===== src/rtl/phy_rx_pkg.sv =====
// rtl/phy_rx_pkg.sv - shared symbols, state encodings and counter widths for the PHY receive sync path
package phy_rx_pkg;

    localparam logic [7:0] COM = 8'hBC;
    localparam logic [7:0] IDL = 8'h7C;

    localparam int CNT_W = 4;
    localparam int ERR_W = 8;

    typedef enum logic [1:0] {
        ST_SEARCH = 2'd0,
        ST_ALIGN  = 2'd1,
        ST_LOCKED = 2'd2,
        ST_HOLD   = 2'd3
    } rx_state_e;

endpackage


===== src/rtl/rx_err_counter.sv =====
// rtl/rx_err_counter.sv - 8-bit saturating loss counter, present only when RX_ERR_CNT_EN is defined
`ifdef RX_ERR_CNT_EN
import phy_rx_pkg::*;

module rx_err_counter (
    input  logic             clk,
    input  logic             rst,
    input  logic             inc,
    output logic [ERR_W-1:0] count
);

    logic [ERR_W-1:0] count_q;
    logic [ERR_W-1:0] count_d;

    // Increment on request, sticking at all-ones instead of wrapping
    always_comb begin
        count_d = count_q;
        if (inc && (count_q != {ERR_W{1'b1}})) begin
            count_d = count_q + {{(ERR_W-1){1'b0}}, 1'b1};
        end
    end

    // Count register, cleared only by reset
    always_ff @(posedge clk or posedge rst) begin
        if (rst) begin
            count_q <= '0;
        end else begin
            count_q <= count_d;
        end
    end

    assign count = count_q;

endmodule
`endif


===== src/rtl/phy_rx_sync_ctrl.sv =====
// rtl/phy_rx_sync_ctrl.sv - COM alignment, lock tracking and control stripping; optional loss counter via RX_ERR_CNT_EN
import phy_rx_pkg::*;

module phy_rx_sync_ctrl #(
    parameter int COM_COUNT  = 4,
    parameter int LOSS_COUNT = 4
) (
    input  logic             clk_4f,
    input  logic             reset,
    input  logic [7:0]       sp_in,
    input  logic             valid_in,
    input  logic             active_in,
    output logic [7:0]       data_out,
    output logic             valid_out,
    output logic             link_up,
    output logic             idle_out,
    output logic [1:0]       state_out,
    output logic [ERR_W-1:0] err_count
);

    localparam logic [CNT_W-1:0] COM_LIM  = CNT_W'(COM_COUNT);
    localparam logic [CNT_W-1:0] LOSS_LIM = CNT_W'(LOSS_COUNT);
    localparam logic [CNT_W-1:0] CNT_ONE  = CNT_W'(1);

    rx_state_e        state_q, state_d;
    logic [CNT_W-1:0] com_cnt_q, com_cnt_d;
    logic [CNT_W-1:0] miss_cnt_q, miss_cnt_d;
    logic [CNT_W-1:0] miss_next;
    logic [7:0]       data_q, data_d;
    logic             valid_q, valid_d;
    logic             idle_q, idle_d;

    // Next-state, counters and output decisions; active_in low overrides everything
    always_comb begin
        state_d    = state_q;
        com_cnt_d  = com_cnt_q;
        miss_cnt_d = miss_cnt_q;
        data_d     = data_q;
        valid_d    = 1'b0;
        idle_d     = idle_q;
        miss_next  = (state_q == ST_HOLD) ? (miss_cnt_q + CNT_ONE) : CNT_ONE;

        if (!active_in) begin
            state_d    = ST_SEARCH;
            com_cnt_d  = '0;
            miss_cnt_d = '0;
            idle_d     = 1'b0;
        end else begin
            case (state_q)
                ST_SEARCH: begin
                    if (valid_in && (sp_in == COM)) begin
                        state_d   = ST_ALIGN;
                        com_cnt_d = CNT_ONE;
                    end
                end
                ST_ALIGN: begin
                    if (valid_in && (sp_in == COM)) begin
                        if ((com_cnt_q + CNT_ONE) == COM_LIM) begin
                            state_d   = ST_LOCKED;
                            com_cnt_d = '0;
                        end else begin
                            com_cnt_d = com_cnt_q + CNT_ONE;
                        end
                    end else begin
                        state_d   = ST_SEARCH;
                        com_cnt_d = '0;
                    end
                end
                ST_LOCKED, ST_HOLD: begin
                    if (valid_in) begin
                        // A returning byte in HOLD is classified on the same edge as in LOCKED
                        state_d    = ST_LOCKED;
                        miss_cnt_d = '0;
                        if (sp_in == IDL) begin
                            idle_d = 1'b1;
                        end else if (sp_in != COM) begin
                            data_d  = sp_in;
                            valid_d = 1'b1;
                            idle_d  = 1'b0;
                        end
                    end else if (miss_next == LOSS_LIM) begin
                        state_d    = ST_SEARCH;
                        miss_cnt_d = '0;
                        idle_d     = 1'b0;
                    end else begin
                        state_d    = ST_HOLD;
                        miss_cnt_d = miss_next;
                    end
                end
                default: begin
                    state_d = ST_SEARCH;
                end
            endcase
        end
    end

    // State, counters and registered outputs
    always_ff @(posedge clk_4f or posedge reset) begin
        if (reset) begin
            state_q    <= ST_SEARCH;
            com_cnt_q  <= '0;
            miss_cnt_q <= '0;
            data_q     <= 8'h00;
            valid_q    <= 1'b0;
            idle_q     <= 1'b0;
        end else begin
            state_q    <= state_d;
            com_cnt_q  <= com_cnt_d;
            miss_cnt_q <= miss_cnt_d;
            data_q     <= data_d;
            valid_q    <= valid_d;
            idle_q     <= idle_d;
        end
    end

    assign data_out  = data_q;
    assign valid_out = valid_q;
    assign idle_out  = idle_q;
    assign state_out = state_q;
    assign link_up   = (state_q == ST_LOCKED) || (state_q == ST_HOLD);

`ifdef RX_ERR_CNT_EN
    logic err_inc;
    assign err_inc = ((state_q == ST_LOCKED) || (state_q == ST_HOLD)) && !valid_in;

    rx_err_counter u_err_counter (
        .clk   (clk_4f),
        .rst   (reset),
        .inc   (err_inc),
        .count (err_count)
    );
`else
    assign err_count = '0;
`endif

endmodule


===== config.mk =====
export PLATFORM = ihp-sg13g2
export DESIGN_NAME = phy_rx_sync_ctrl
export DESIGN_NICKNAME = d
export VERILOG_FILES = /design/src/rtl/phy_rx_pkg.sv /design/src/rtl/rx_err_counter.sv /design/src/rtl/phy_rx_sync_ctrl.sv
export SDC_FILE = /design/constraint.sdc
export NUM_CORES = 1
export LEC_CHECK = 0
export ABC_AREA = 1
export BUFFER_PORTS_ARGS = -buffer_cell sg13g2_buf_2
export CORE_AREA = 25 25 88 91
export CTS_BUF_LIST = sg13g2_buf_4
export DETAILED_ROUTE_END_ITERATION = 8
export DIE_AREA = 0 0 113 116
export GPL_TIMING_DRIVEN = 0
export PLACE_DENSITY = 0.9
export SLEW_MARGIN = 10
export SYNTH_ARGS = -nofsm -noshare
export SYNTH_HDL_FRONTEND = slang
export SYNTH_SLANG_ARGS = --single-unit

===== constraint.sdc =====
create_clock -name clk_4f -period 1 [get_ports clk_4f]
set_input_delay 0.2 -clock clk_4f [delete_from_list [all_inputs] [get_ports clk_4f]]
set_output_delay 0.2 -clock clk_4f [all_outputs]
set_load 0.02 [all_outputs]

# Yosys cells after proc, flatten, opt, wreduce, memory -nomap -nowiden
# Index checks and enable logic that the tools add are counted.
# totals
elab_cells	59
n_memories	0
inputBits	12
rom_bits	0
ramBits	0
output_inout_bits	21
reg_bits	20
latch_bits	0
# op_classes
n_reduce_logical	8
eq_ne	14
n_div	0
magnitude_cmp	0
mux	28
addsub	2
bitwise	1
mul	0
n_shift	0
# op_table
operator	count
4-bit 2-to-1 mux	9
2-bit 2-to-1 mux	6
1-bit 2-to-1 mux	11
4-bit by 1-bit adder with 4-bit output, second input constant	2
4-bit by 3-bit equality test with 1-bit output, second input constant	2
8-bit by 7-bit equality test with 1-bit output, second input constant	1
8-bit equality test, second input constant	1
8-bit inequality test, second input constant	1
4-bit one-hot mux with 2 select lines	1
2-bit one-hot mux with 3 select lines	1
5-bit AND reduction	1
2-bit equality test, second input constant	2
4-bit by 2-bit inequality test with 1-bit output, second input constant	1
4-bit inequality test, second input constant	1
2-bit AND reduction	2
3-bit by 1-bit inequality test with 1-bit output, second input constant	1
3-bit by 2-bit inequality test with 1-bit output, second input constant	1
3-bit inequality test, second input constant	1
3-bit AND reduction	1
2-bit by 1-bit equality test with 1-bit output, second input constant	1
2-bit zero test	1
2-bit by 1-bit inequality test with 1-bit output, second input constant	1
2-bit OR reduction	1
1-bit logical AND	1
other kinds (2)	2

# Logic depth before layout (Yosys ltp)
# Gate-level depths: netlist of the first run.
# logic_depth
depth_word	7
mapped_depth	8
mapped_depth_nobuf	8

# Worst setup path after synthesis of the first run
# OpenSTA, ideal clock, no wires.
# synth_timing
path_kind	register to register
startpoint	register state_q[1], in the netlist state_out[1]
endpoint	register idle_q, in the netlist idle_out
setup_time_ns	0.119
setup_slack_ns	0.082
period_less_slack_ns	0.918
stages_incl_launch_ff	8
t_arrival_ns	0.799
cell_sequence	dfrbpq_1 buf_4 nand2_1 nor2_1 nand2_1 nand2_1 nand3_1 nor2b_1
# synth_via
elab_chain_cells	5
# synth_rtl
item	line	rtl
start: declaration	phy_rx_sync_ctrl.sv:25	rx_state_e state_q, state_d;
start signal: assignment	phy_rx_sync_ctrl.sv:107	state_q <= state_d;
2-bit equality test	phy_rx_sync_ctrl.sv:41, phy_rx_sync_ctrl.sv:49	
4-bit 2-to-1 mux	phy_rx_sync_ctrl.sv:41	miss_next = (state_q == ST_HOLD) ? (miss_cnt_q + CNT_ONE) : CNT_ONE;
4-bit by 3-bit equality test with 1-bit output	phy_rx_sync_ctrl.sv:81	end else if (miss_next == LOSS_LIM) begin
3-bit by 2-bit inequality test with 1-bit output (no source line)	n/a	
3-bit AND reduction (no source line) *	n/a	
end signal: assignment	phy_rx_sync_ctrl.sv:112	idle_q <= idle_d;
end: declaration	phy_rx_sync_ctrl.sv:31	logic idle_q, idle_d;
# Every way passes the cells marked *; elsewhere a longest branch is shown, timed or not.
# A chain may end at the register's enable or synchronous reset.

# Worst setup path after layout of the first run
# layout_timing
startpoint	register state_q[1], in the netlist state_out[1]
endpoint	register data_q[4], in the netlist data_out[4]
# layout_via
elab_chain_cells	3
# layout_rtl
item	line	rtl
2-bit equality test	phy_rx_sync_ctrl.sv:49	case (state_q)
2-bit OR reduction *	phy_rx_sync_ctrl.sv:49	
5-bit AND reduction (no source line) *	n/a	
end signal: assignment	phy_rx_sync_ctrl.sv:110	data_q <= data_d;
end: declaration	phy_rx_sync_ctrl.sv:29	logic [7:0] data_q, data_d;
# Marked as above.

==> results.txt, run 1 <==
----------------------------------------------------
[Run status]
  Result of the run ... finished, final reports clean

[Timing]
  Min cycle time layout ... 0.9437 ns
  Total count of max-transition violations in the final report ... 0
  Total setup violations reported at the end of the flow ... 0
  Final hold violation count ... 0
  Least-Margin Pin Slew ... roughly 0.24 ns
  Maximum clock skew at final layout ... around 0.0013 ns
  Slew margin rel. ... 0.9024
  Pins over their fanout limit ... 0
  Post-route setup TNS ... 0 ns
  Final setup slack of the worst path ... 0.05630 ns
  Final worst-path cycle share ... 0.9437
  Achievable Freq ... 1060 MHz

[Layout]
  Layout area overhead ... 24.87%
  Total inserted antenna cells ... 0
  Share of final-layout standard cells stronger than drive strength 1 ... 0.2974
  Number of nets in the finished design ... 209
  End-of-flow core utilization ... 0.6362
  Number of inserted filler cells in the final layout ... 213

[Power]
  Leakage power figure ... 104.0 nW
  IR drop worst, VDD ... 2.856 mV
  Power Dens Cells ... 607.5 nW/µm²
  Total Power ... 1.550 mW

[Clock network]
  Clock Tree Buf Depth ... 2
  CTS buffer count ... 5
  Root buf cell ... sg13g2_buf_4
  TritonCTS clock tree ... built
  H-Tree Depth ... 2
  Number of hold buffers added after CTS ... 0
  Clock net sink count ... 20
  Skew-Pair Late Insertion Delay ... between 0.15 and 0.2 ns
  Clock transition time at the flip-flop clock pins of the worst setup and hold paths ... 0.04 ns

[Setup path]
  Number of cell instances on the worst register-to-register path ... 8
  Endpoint of the lowest-slack register-to-register path ... data_out[4]
  Start point of the critical path ... state_out[1]
  Largest fanout of any net on the critical path ... 8
  Crit path to ... data_out[4]
  Worst setup EP type ... register
  Critical Setup Path Class ... register to register
  CP startpoint kind ... register
  Setup slack, reg-to-reg ... about 0.056 ns
  Worst Path Required ... 1.07 ns
  Signal arrival time at the worst endpoint ... 1.01 ns
  Startpoint of the lowest-slack register-to-register path ... state_out[1]

[Floorplanning]
  Site Rows ... 17
  Initial Util ... 0.5095
  Die outline area ... 13110 µm²
  Tap cell instance count ... 0
  Die Height ... 116 µm
  Die boundary width ... roughly 110 µm
  Number of ports placed on the die boundary ... 33
  Placeable Area ... 4010 µm²

[Route]
  WL final ... roughly 4200 µm
  Vias ... 1063
  Routed length on Metal2 ... 2169 µm
  Count of unresolved DRC violations after routing ... 0
  Avg Vias per Cell ... around 5.5
  Drt wl/cell ... 21.67 µm
  Sum of Metal4 wire segment lengths after detailed routing ... approximately 250 µm
  Count of TritonRoute iterations in the first routing pass ... 4
  Post-DRT Antenna Nets ... 0
  Metal3 wire len ... 1809 µm
  Number of DRC markers after the initial detailed-route iteration ... 66

[Yosys]
  Fraction of the yosys area taken by sequential cells ... 0.4796
  Mean instance size in the synthesized netlist ... 14.09 µm²
  Cell accounting for the most synthesized area ... sg13g2_dfrbpq_1
  Fraction of synthesized cell area taken by the top area cell type ... 0.4796
  Cell count after synthesis ... around 150
  Commonest cells in the synthesized netlist ... 36 x sg13g2_nand2_1, 20 x sg13g2_dfrbpq_1, 17 x sg13g2_nand3_1
  Register bit count reported by yosys ... 20
  Predominant post-synthesis flop cell ... sg13g2_dfrbpq_1
  Cell area after technology mapping ... 2043 µm²
  Netlist cell types ... 23
  Main area contributors after synthesis ... sg13g2_dfrbpq_1 48%, sg13g2_nand2_1 13%, sg13g2_nand3_1 7.5%, sg13g2_nand2_2 4.3%, sg13g2_nor2_1 3.6%
  Syn. warnings ... 1
  Cell with the most instances after synthesis ... sg13g2_nand2_1

[Global route]
  Via count of the first global-routing pass ... 1107
  Pin count of the biggest net entering global routing ... 9
  Initial antenna violation count ... 0
  Total congestion overflow after global routing ... 0
  GRT Overall Usage ... 0.04759
  Global-route wire length before repair ... 6753 µm

[Worst hold path]
  Class of the most critical hold timing path ... primary input to register

[Job]
  Max-cap check violation count ... 0

[Placement]
  Post-detailed-placement half-perimeter wirelength ... 3403 µm
  Final weighted congestion in routability-driven placement ... 0.5560
  PortBufs ... 24
  Pre-CTS setup slack ... -0.2338 ns

----------------------------------------------------
## how the worst min path moves through the flow
stage | start | end | depth (start not counted)
2_1_floorplan | miss_cnt_q[1] | miss_cnt_q[1] | 2
3_3_place_gp | data_out[4] | data_out[4] | 2
3_5_place_dp | data_out[6] | data_out[6] | 2
4_1_cts | sp_in[5] | data_out[5] | 3
5_1_grt | sp_in[4] | data_out[4] | 3
6_report | sp_in[6] | data_out[6] | 3
## cell families after synthesis
kind of cell | synth area share
AOI/OAI and AO/OA | 0.04794
xor gates and xnor gates | 0.02842
buffers and inverters | 0.09858
DFF | 0.4796
other | 0.003552
and+or+nand+nor | 0.3419
## stage by stage
stage	cell area [µm²]	std cells	hold slack [ns]
final	2551	195	0.2091
after global placement	2312	176	0.2753
after floorplan	2094	152	0.2702
after CTS	2477	189	0.1889
after global routing	2551	195	0.1990
after detailed placement	2362	183	0.2774
## metal layers
metal | vias to the layer above | global-route usage | part of all wire
Metal3 | 36 | 0.07251 | 0.43
Metal1 | 561 | - | -
Metal5 | - | 0 | 0
Metal4 | 0 | 0.003868 | 0.058
Metal2 | 466 | 0.1188 | 0.51
## what timing repair did
| item | CTS | global route |
|---|---|---|
| pin swaps | 0 | 6 |
| resized for setup | 8 | 8 |
| setup buffers | 1 | 6 |
| setup endpoints to repair | 12 | 16 |
## layout make-up
class	count	area (µm²)	area share
flip-flops and latches	20	981.6	0.3848
multi-input cells	96	869.1	0.3407
repair buffers	38	368.3	0.1444
inverters	17	107.1	0.04196
plain buffers	11	94.35	0.03698
clock buffers	5	72.58	0.02845
tie cells	8	58.06	0.02276
## report_power, final
part           switching, mW  internal [mW]
combinational         0.0684         0.0336
sequential           0.00475           1.09
clock                  0.171          0.184
total                  0.245           1.31
## flip-flops by register name, summed over array words and instances, names as in the netlist
name,cells
com_cnt_q,4
data_out,8
idle_out,1
miss_cnt_q,4
state_out,2
valid_out,1
## worst max-delay path, stage by stage, from the launching register on
cell	delay, ns
sg13g2_dfrbpq_2	0.19
sg13g2_buf_4	0.09
sg13g2_buf_8	0.08
sg13g2_nand2_2	0.05
sg13g2_a21oi_2	0.08
sg13g2_buf_8	0.09
sg13g2_buf_2	0.08
sg13g2_nand3_1	0.10
sg13g2_nand2_1	0.05
## cells in the final DEF, fill, tap and decap left out
master           Yosys  layout
sg13g2_dfrbpq_1     20      19
sg13g2_nor3_2        2       2
sg13g2_o21ai_1       3       3
sg13g2_xnor2_1       3       3
sg13g2_nor2b_1       1       1
sg13g2_nor2_1       10       9
sg13g2_inv_4         2       2
sg13g2_buf_8         0       2
sg13g2_nand4_1       1       1
sg13g2_a21oi_2       1       1
sg13g2_a21oi_1       5       5
sg13g2_buf_2         0      25
sg13g2_buf_1         9      18
sg13g2_nor2_2        2       3
sg13g2_nand3_1      17      17
sg13g2_tielo         1       8
sg13g2_buf_4         2       9
sg13g2_xor2_1        1       1
sg13g2_a22oi_1       1       1
sg13g2_inv_1        13      13
sg13g2_nor3_1        4       4
sg13g2_and3_1        1       1
sg13g2_dfrbpq_2      0       1
sg13g2_nand2_2       8      11
sg13g2_nand2_1      36      33
sg13g2_inv_2         2       2
Power figures use the tool's default switching activity.
==> run 2, diff against run 1 <==
Settings changed: PLACE_DENSITY 0.9 to 0.84.
==> run 2 against run 1 <==
Effect of this change: power about the same; critical endpoint is now com_cnt_q[2]; wire length decreased by 0.26%; sequential share of layout area fell by 0.21 points; critical path type is now primary input to register; highest routed layer unchanged; largest power group unchanged.
==> results.txt, run 2 (synthesis gave the netlist of run 1 again) <==
----------------------------------------------------
[Run status]
  Result of the run ... finished, final reports clean

[Worst hold path]
  Class of the most critical hold timing path ... primary input to register
  Hold Path Cell Cnt ... 3 (unchanged)

[Timing]
  Final setup slack of the worst path ... 0.06247 ns (+0.006168 ns)
  Min cycle time layout ... 0.9375 ns (-0.006168 ns)
  Pins over their fanout limit ... 0 (unchanged)
  Final hold violation count ... 0 (unchanged)
  Slew margin rel. ... 0.8996 (-0.002857)
  Least-Margin Pin Slew ... 0.2518 ns (+0.007165 ns)
  Achievable Freq ... 1067 MHz (+0.66%)
  Post-route setup TNS ... 0 ns (unchanged)
  Maximum clock skew at final layout ... 0.003171 ns (+0.001858 ns)
  Total count of max-transition violations in the final report ... 0 (unchanged)
  Total setup violations reported at the end of the flow ... 0 (unchanged)
  Final worst-path cycle share ... 0.9375 (-0.006168)

[Global route]
  GRT Overall Usage ... 0.04618 (-0.001409)
  Pin count of the biggest net entering global routing ... 9 (unchanged)
  Initial antenna violation count ... 0 (unchanged)
  Global-route wire length before repair ... 6523 µm (-3.4%)
  Total congestion overflow after global routing ... 0 (unchanged)
  Via count of the first global-routing pass ... 1010 (-8.8%)

[Clock network]
  CTS buffer count ... 5 (unchanged)
  Clock Tree Buf Depth ... 2 (unchanged)
  Root buf cell ... sg13g2_buf_4
  TritonCTS clock tree ... built
  Clock transition time at the flip-flop clock pins of the worst setup and hold paths ... 0.04 ns (about the same)
  Clock net sink count ... 20 (unchanged)
  H-Tree Depth ... 2 (unchanged)
  Skew-Pair Late Insertion Delay ... 0.19 ns (about the same)

[Layout]
  Number of flip-flops under the largest register name ... 8 (unchanged)
  Cell area after layout ... 2560 µm² (+0.36%)
  Non-filler instance count after layout ... 196 (+0.51%)
  Total area of sequential cells ... 979.8 µm² (-0.18%)
  Number of nets in the finished design ... 210 (+0.48%)
  Area occupied by multi-input gates ... 872.7 µm² (+0.42%)
  End-of-flow core utilization ... 0.6385 (+0.002263)
  Total inserted antenna cells ... 0 (unchanged)
  Most frequent cells in the layout ... 34 x sg13g2_nand2_1, 24 x sg13g2_buf_2, 21 x sg13g2_buf_1
  Commonest non-fill, non-tap cell in the layout ... sg13g2_nand2_1
  Layout area overhead ... 25.31%
  Number of inserted filler cells in the final layout ... 239 (+12%)
  Share of final-layout standard cells stronger than drive strength 1 ... 0.2806 (-0.01682)

[Power]
  Leakage power figure ... 99.37 nW (-4.5%)
  IR drop worst, VDD ... 4.199 mV (+47%)
  Power Dens Cells ... 604.9 nW/µm² (-0.43%)

[Placement]
  Final weighted congestion in routability-driven placement ... 0.5501 (-1.1%)
  Pre-CTS setup slack ... -0.2336 ns (+0.0002360 ns)
  Placed instance area ... 2362 µm² (unchanged)
  Post-detailed-placement half-perimeter wirelength ... 3301 µm (-3.0%)
  Post-placement cell count ... 183 (unchanged)
  PortBufs ... 24 (unchanged)

[Route]
  Vias ... 1022 (-3.9%)
  WL final ... 4215 µm (-0.26%)
  Number of DRC markers after the initial detailed-route iteration ... 53 (-20%)
  Avg Vias per Cell ... 5.214 (-4.3%)
  Drt wl/cell ... 21.51 µm (-0.77%)
  Post-DRT Antenna Nets ... 0 (unchanged)
  Count of unresolved DRC violations after routing ... 0 (unchanged)
  Count of TritonRoute iterations in the first routing pass ... 5 (+1)

[Floorplanning]
  Die Height ... 116 µm (unchanged)
  Placeable Area ... 4010 µm² (unchanged)
  Die boundary width ... 113 µm (unchanged)
  Site Rows ... 17 (unchanged)
  Tap cell instance count ... 0 (unchanged)
  Initial Util ... 0.5095 (unchanged)
  Die outline area ... 13110 µm² (unchanged)
  Number of ports placed on the die boundary ... 33 (unchanged)

[Setup path]
  Critical Setup Path Class ... primary input to register
  Worst Path Required ... 1.07 ns (about the same)
  Worst setup EP type ... register
  Setup slack, reg-to-reg ... 0.07 ns (about the same)
  Number of cell instances on the worst register-to-register path ... 8 (unchanged)
  Signal arrival time at the worst endpoint ... 1.01 ns (about the same)
  CP startpoint kind ... primary input
  Largest fanout of any net on the critical path ... 8 (unchanged)

[Job]
  Max-cap check violation count ... 0 (unchanged)

----------------------------------------------------
-- run 2: per-stage QoR --
stage          total power, mW  hold WS (ns)
2_1_floorplan            1.163        0.2702
3_3_place_gp             1.195        0.2750
4_1_cts                  1.556        0.1946
3_5_place_dp             1.202        0.2777
5_1_grt                  1.608        0.1951
6_report                 1.549        0.2022
-- run 2: per-layer routing --
metal,track usage,wire [µm]
Metal4,0.0003516,118
Metal5,0,0
Metal3,0.06439,1592
Metal2,0.1262,2504
-- run 2: path summary, 6_finish.rpt --
check	from	to
worst max-delay path	sp_in[1]	com_cnt_q[2]
worst min-delay path	sp_in[5]	data_out[5]
worst max register to register	state_out[1]	data_out[6]
worst min register to register	data_out[0]	data_out[0]
max in group asynchronous	reset	data_out[3]
min in group asynchronous	reset	com_cnt_q[3]
-- run 2: critical path, stage by stage --
cell            delay [ns]
sg13g2_buf_2          0.07
sg13g2_inv_4          0.02
sg13g2_nand2_2        0.04
sg13g2_nor2_2         0.10
sg13g2_nand2_2        0.07
sg13g2_buf_4          0.09
sg13g2_buf_4          0.09
sg13g2_nor3_2         0.15
sg13g2_nand3_1        0.11
sg13g2_nand2_1        0.05
-- run 2: area by class of cell --
| type | instances | area share |
|---|---|---|
| Buffer | 10 | 0.03118 |
| Tie cell | 8 | 0.02268 |
| Clock buffer | 5 | 0.02835 |
| Inverter | 17 | 0.04181 |
| Multi-Input combinational cell | 96 | 0.3409 |
| Sequential cell | 20 | 0.3827 |
| Timing Repair Buffer | 40 | 0.1524 |
-- run 2: repair_timing --
item,in CTS,in global routing
setup buffers,4,5
resized for setup,9,6
endpoints found under the hold margin,0,0
pin swaps,0,3
hold buffers,0,0
endpoints found under the setup margin,17,17
-- run 2: where the power goes --
group          total [mW]  switching (mW)  internal (mW)
combinational       0.100          0.0671         0.0333
sequential           1.09         0.00487           1.09
clock               0.356           0.172          0.184
==> run 3, diff against run 2 <==
Settings changed: SLEW_MARGIN 10 to default.
Clock period 1 ns to 1.11 ns, I/O delays scaled along.
==> run 3 against run 2 <==
Effect of this change: cell count fell by 4.1%; clock power fell by 10%; worst hold slack improved by 0.021 ns; die area did not move; core utilization fell by 1.9 points; critical endpoint is now data_out[6].
==> results.txt, run 3 (synthesis gave the netlist of run 1 again) <==
----------------------------------------------------
[Run status]
  Result of the run ... finished, final reports clean

[Layout]
  End-of-flow core utilization ... 0.6190 (-0.01946)
  Non-filler instance count after layout ... 188 (-4.1%)
  Share of final-layout standard cells stronger than drive strength 1 ... 0.2926 (+0.01194)
  Number of nets in the finished design ... 202 (-3.8%)
  Number of flip-flops under the largest register name ... 8 (unchanged)
  Commonest non-fill, non-tap cell in the layout ... sg13g2_nand2_1
  Total inserted antenna cells ... 0 (unchanged)
  Layout area overhead ... 21.49%
  Most frequent cells in the layout ... 35 x sg13g2_nand2_1, 24 x sg13g2_buf_2, 19 x sg13g2_dfrbpq_1

[Timing]
  Min cycle time layout ... 1.019 ns
  Slew margin rel. ... 0.9026 (+0.003017)
  Final setup slack of the worst path ... 0.09100 ns (+0.02853 ns)
  Maximum clock skew at final layout ... 0.003424 ns (+0.0002534 ns)
  RSZ-0062 raised after global routing ... no
  Least-Margin Pin Slew ... 0.2442 ns (-0.007565 ns)
  Total count of max-transition violations in the final report ... 0 (unchanged)
  Post-route setup TNS ... 0 ns (unchanged)
  Pins over their fanout limit ... 0 (unchanged)
  Final hold violation count ... 0 (unchanged)
  Total setup violations reported at the end of the flow ... 0 (unchanged)
  Final worst-path cycle share ... 0.9180
  Achievable Freq ... 981.3 MHz

[Clock network]
  Skew-Pair Late Insertion Delay ... 0.19 ns (about the same)
  TritonCTS clock tree ... built
  Clock Tree Buf Depth ... 2 (unchanged)
  CTS buffer count ... 5 (unchanged)
  Clock transition time at the flip-flop clock pins of the worst setup and hold paths ... 0.04 ns (about the same)
  Clock net sink count ... 20 (unchanged)
  Root buf cell ... sg13g2_buf_4
  Post-CTS setup-driven buffer insertion count ... 0 (-4)
  H-Tree Depth ... 2 (unchanged)

[Floorplanning]
  Site Rows ... 17 (unchanged)
  Die boundary width ... 113 µm (unchanged)
  Placeable Area ... 4010 µm² (unchanged)
  Die outline area ... 13110 µm² (unchanged)
  Die Height ... 116 µm (unchanged)
  Number of ports placed on the die boundary ... 33 (unchanged)
  Tap cell instance count ... 0 (unchanged)
  Initial Util ... 0.5095 (unchanged)

[Power]
  Leakage power figure ... 103.8 nW (+4.5%)
  IR drop worst, VDD ... 4.737 mV (+13%)
  Power Dens Cells ... 561.3 nW/µm² (-7.2%)

[Setup path]
  Critical Path Slowest Stage Cell ... sg13g2_dfrbpq_2
  Delay of the slowest critical-path stage ... 0.19 ns (+0.04 ns)
  Cell mode on critical path ... sg13g2_buf_4
  Series of cell instances along the critical path ... buf_4, buf_4, nand2_2, a21oi_2, buf_8, nand2_2, buf_4, nand2_1, nand2_1
  Largest fanout of any net on the critical path ... 8 (unchanged)
  Number of cell instances on the worst register-to-register path ... 9 (+1)
  CP startpoint kind ... register
  Critical Setup Path Class ... register to register
  Worst Path Required ... 1.18 ns (+0.11 ns)
  Worst setup EP type ... register
  Signal arrival time at the worst endpoint ... 1.09 ns (+0.08 ns)

[Route]
  WL final ... 3999 µm (-5.1%)
  Number of DRC markers after the initial detailed-route iteration ... 66 (+25%)
  Drt wl/cell ... 21.27 µm (-1.1%)
  Post-DRT Antenna Nets ... 0 (unchanged)
  Count of unresolved DRC violations after routing ... 0 (unchanged)
  Avg Vias per Cell ... 5.213 (about the same)
  Count of TritonRoute iterations in the first routing pass ... 5 (unchanged)
  Vias ... 980 (-4.1%)

[Global route]
  Pin count of the biggest net entering global routing ... 9 (unchanged)
  Total congestion overflow after global routing ... 0 (unchanged)
  GRT Overall Usage ... 0.04509 (-0.001096)
  Via count of the first global-routing pass ... 999 (-1.1%)
  Global-route wire length before repair ... 6379 µm (-2.2%)
  Initial antenna violation count ... 0 (unchanged)

[Worst hold path]
  Hold Path Cell Cnt ... 3 (unchanged)
  Class of the most critical hold timing path ... primary input to register

[Placement]
  Final weighted congestion in routability-driven placement ... 0.5501 (unchanged)
  Pre-CTS setup slack ... -0.1351 ns (+0.09847 ns)
  Post-detailed-placement half-perimeter wirelength ... 3301 µm (unchanged)
  Post-placement cell count ... 183 (unchanged)
  PortBufs ... 24 (unchanged)

[Job]
  Max-cap check violation count ... 0 (unchanged)

----------------------------------------------------
-- run 3: cell count changes in the layout (fill, tap and decap cells not counted), sizes merged --
cell / delta
buf: -8
-- run 3: power breakdown --
group          switching [mW]  internal, mW
logic                  0.0593        0.0294
clock network           0.155         0.165
registers             0.00409         0.980
-- run 3: final timing paths --
check	endpoint	slack [ns]	start
max in group asynchronous	data_out[0]	0.42	reset
setup / recovery	data_out[6]	0.09	state_out[1]
min in group asynchronous	com_cnt_q[3]	0.48	reset
setup reg to reg	data_out[6]	0.09	state_out[1]
hold reg to reg	data_out[0]	0.28	data_out[0]
hold / removal	data_out[5]	0.22	sp_in[5]
-- run 3: repair_timing --
action                     in CTS  in global routing
setup endpoints to repair       9                 11
pin swaps                       0                  0
hold buffers                    0                  0
resized for setup               3                  8
-- run 3: cell type report --
type / count / area [µm²]
clock buffers: 5 / 72.58
fillers: 240 / 1528
plain buffers: 11 / 94.35
inverters: 17 / 107.1
tie cells: 8 / 58.06
flip-flops and latches: 20 / 981.6
multi-input cells: 96 / 869.1
repair buffers: 31 / 299.4
-- run 3: worst max-delay path: cells and delay by family (launching register included) --
family | cells | cell delay, ns
compound gates | 1 | 0.10
buf+inv | 4 | 0.41
simple gates | 4 | 0.20
flops | 1 | 0.19
-- run 3: layer usage --
| layer | share of wire | up-vias | wire [µm] | GRT usage |
|---|---|---|---|---|
| Metal5 | 0 | - | 0 | 0 |
| Metal4 | 0.029 | 0 | 117 | 0 |
| Metal2 | 0.58 | 413 | 2318 | 0.1224 |
| Metal3 | 0.39 | 20 | 1563 | 0.06383 |
| Metal1 | - | 547 | - | - |
-- run 3: metrics by stage --
step                instance area [µm²]  power, mW  hold slack (ns)
floorplan                          2094      1.048           0.2702
global placement                   2312      1.077           0.2750
detailed placement                 2362      1.082           0.2777
CTS                                2440      1.402           0.2179
global route                       2482      1.446           0.2165
finish                             2482      1.393           0.2232
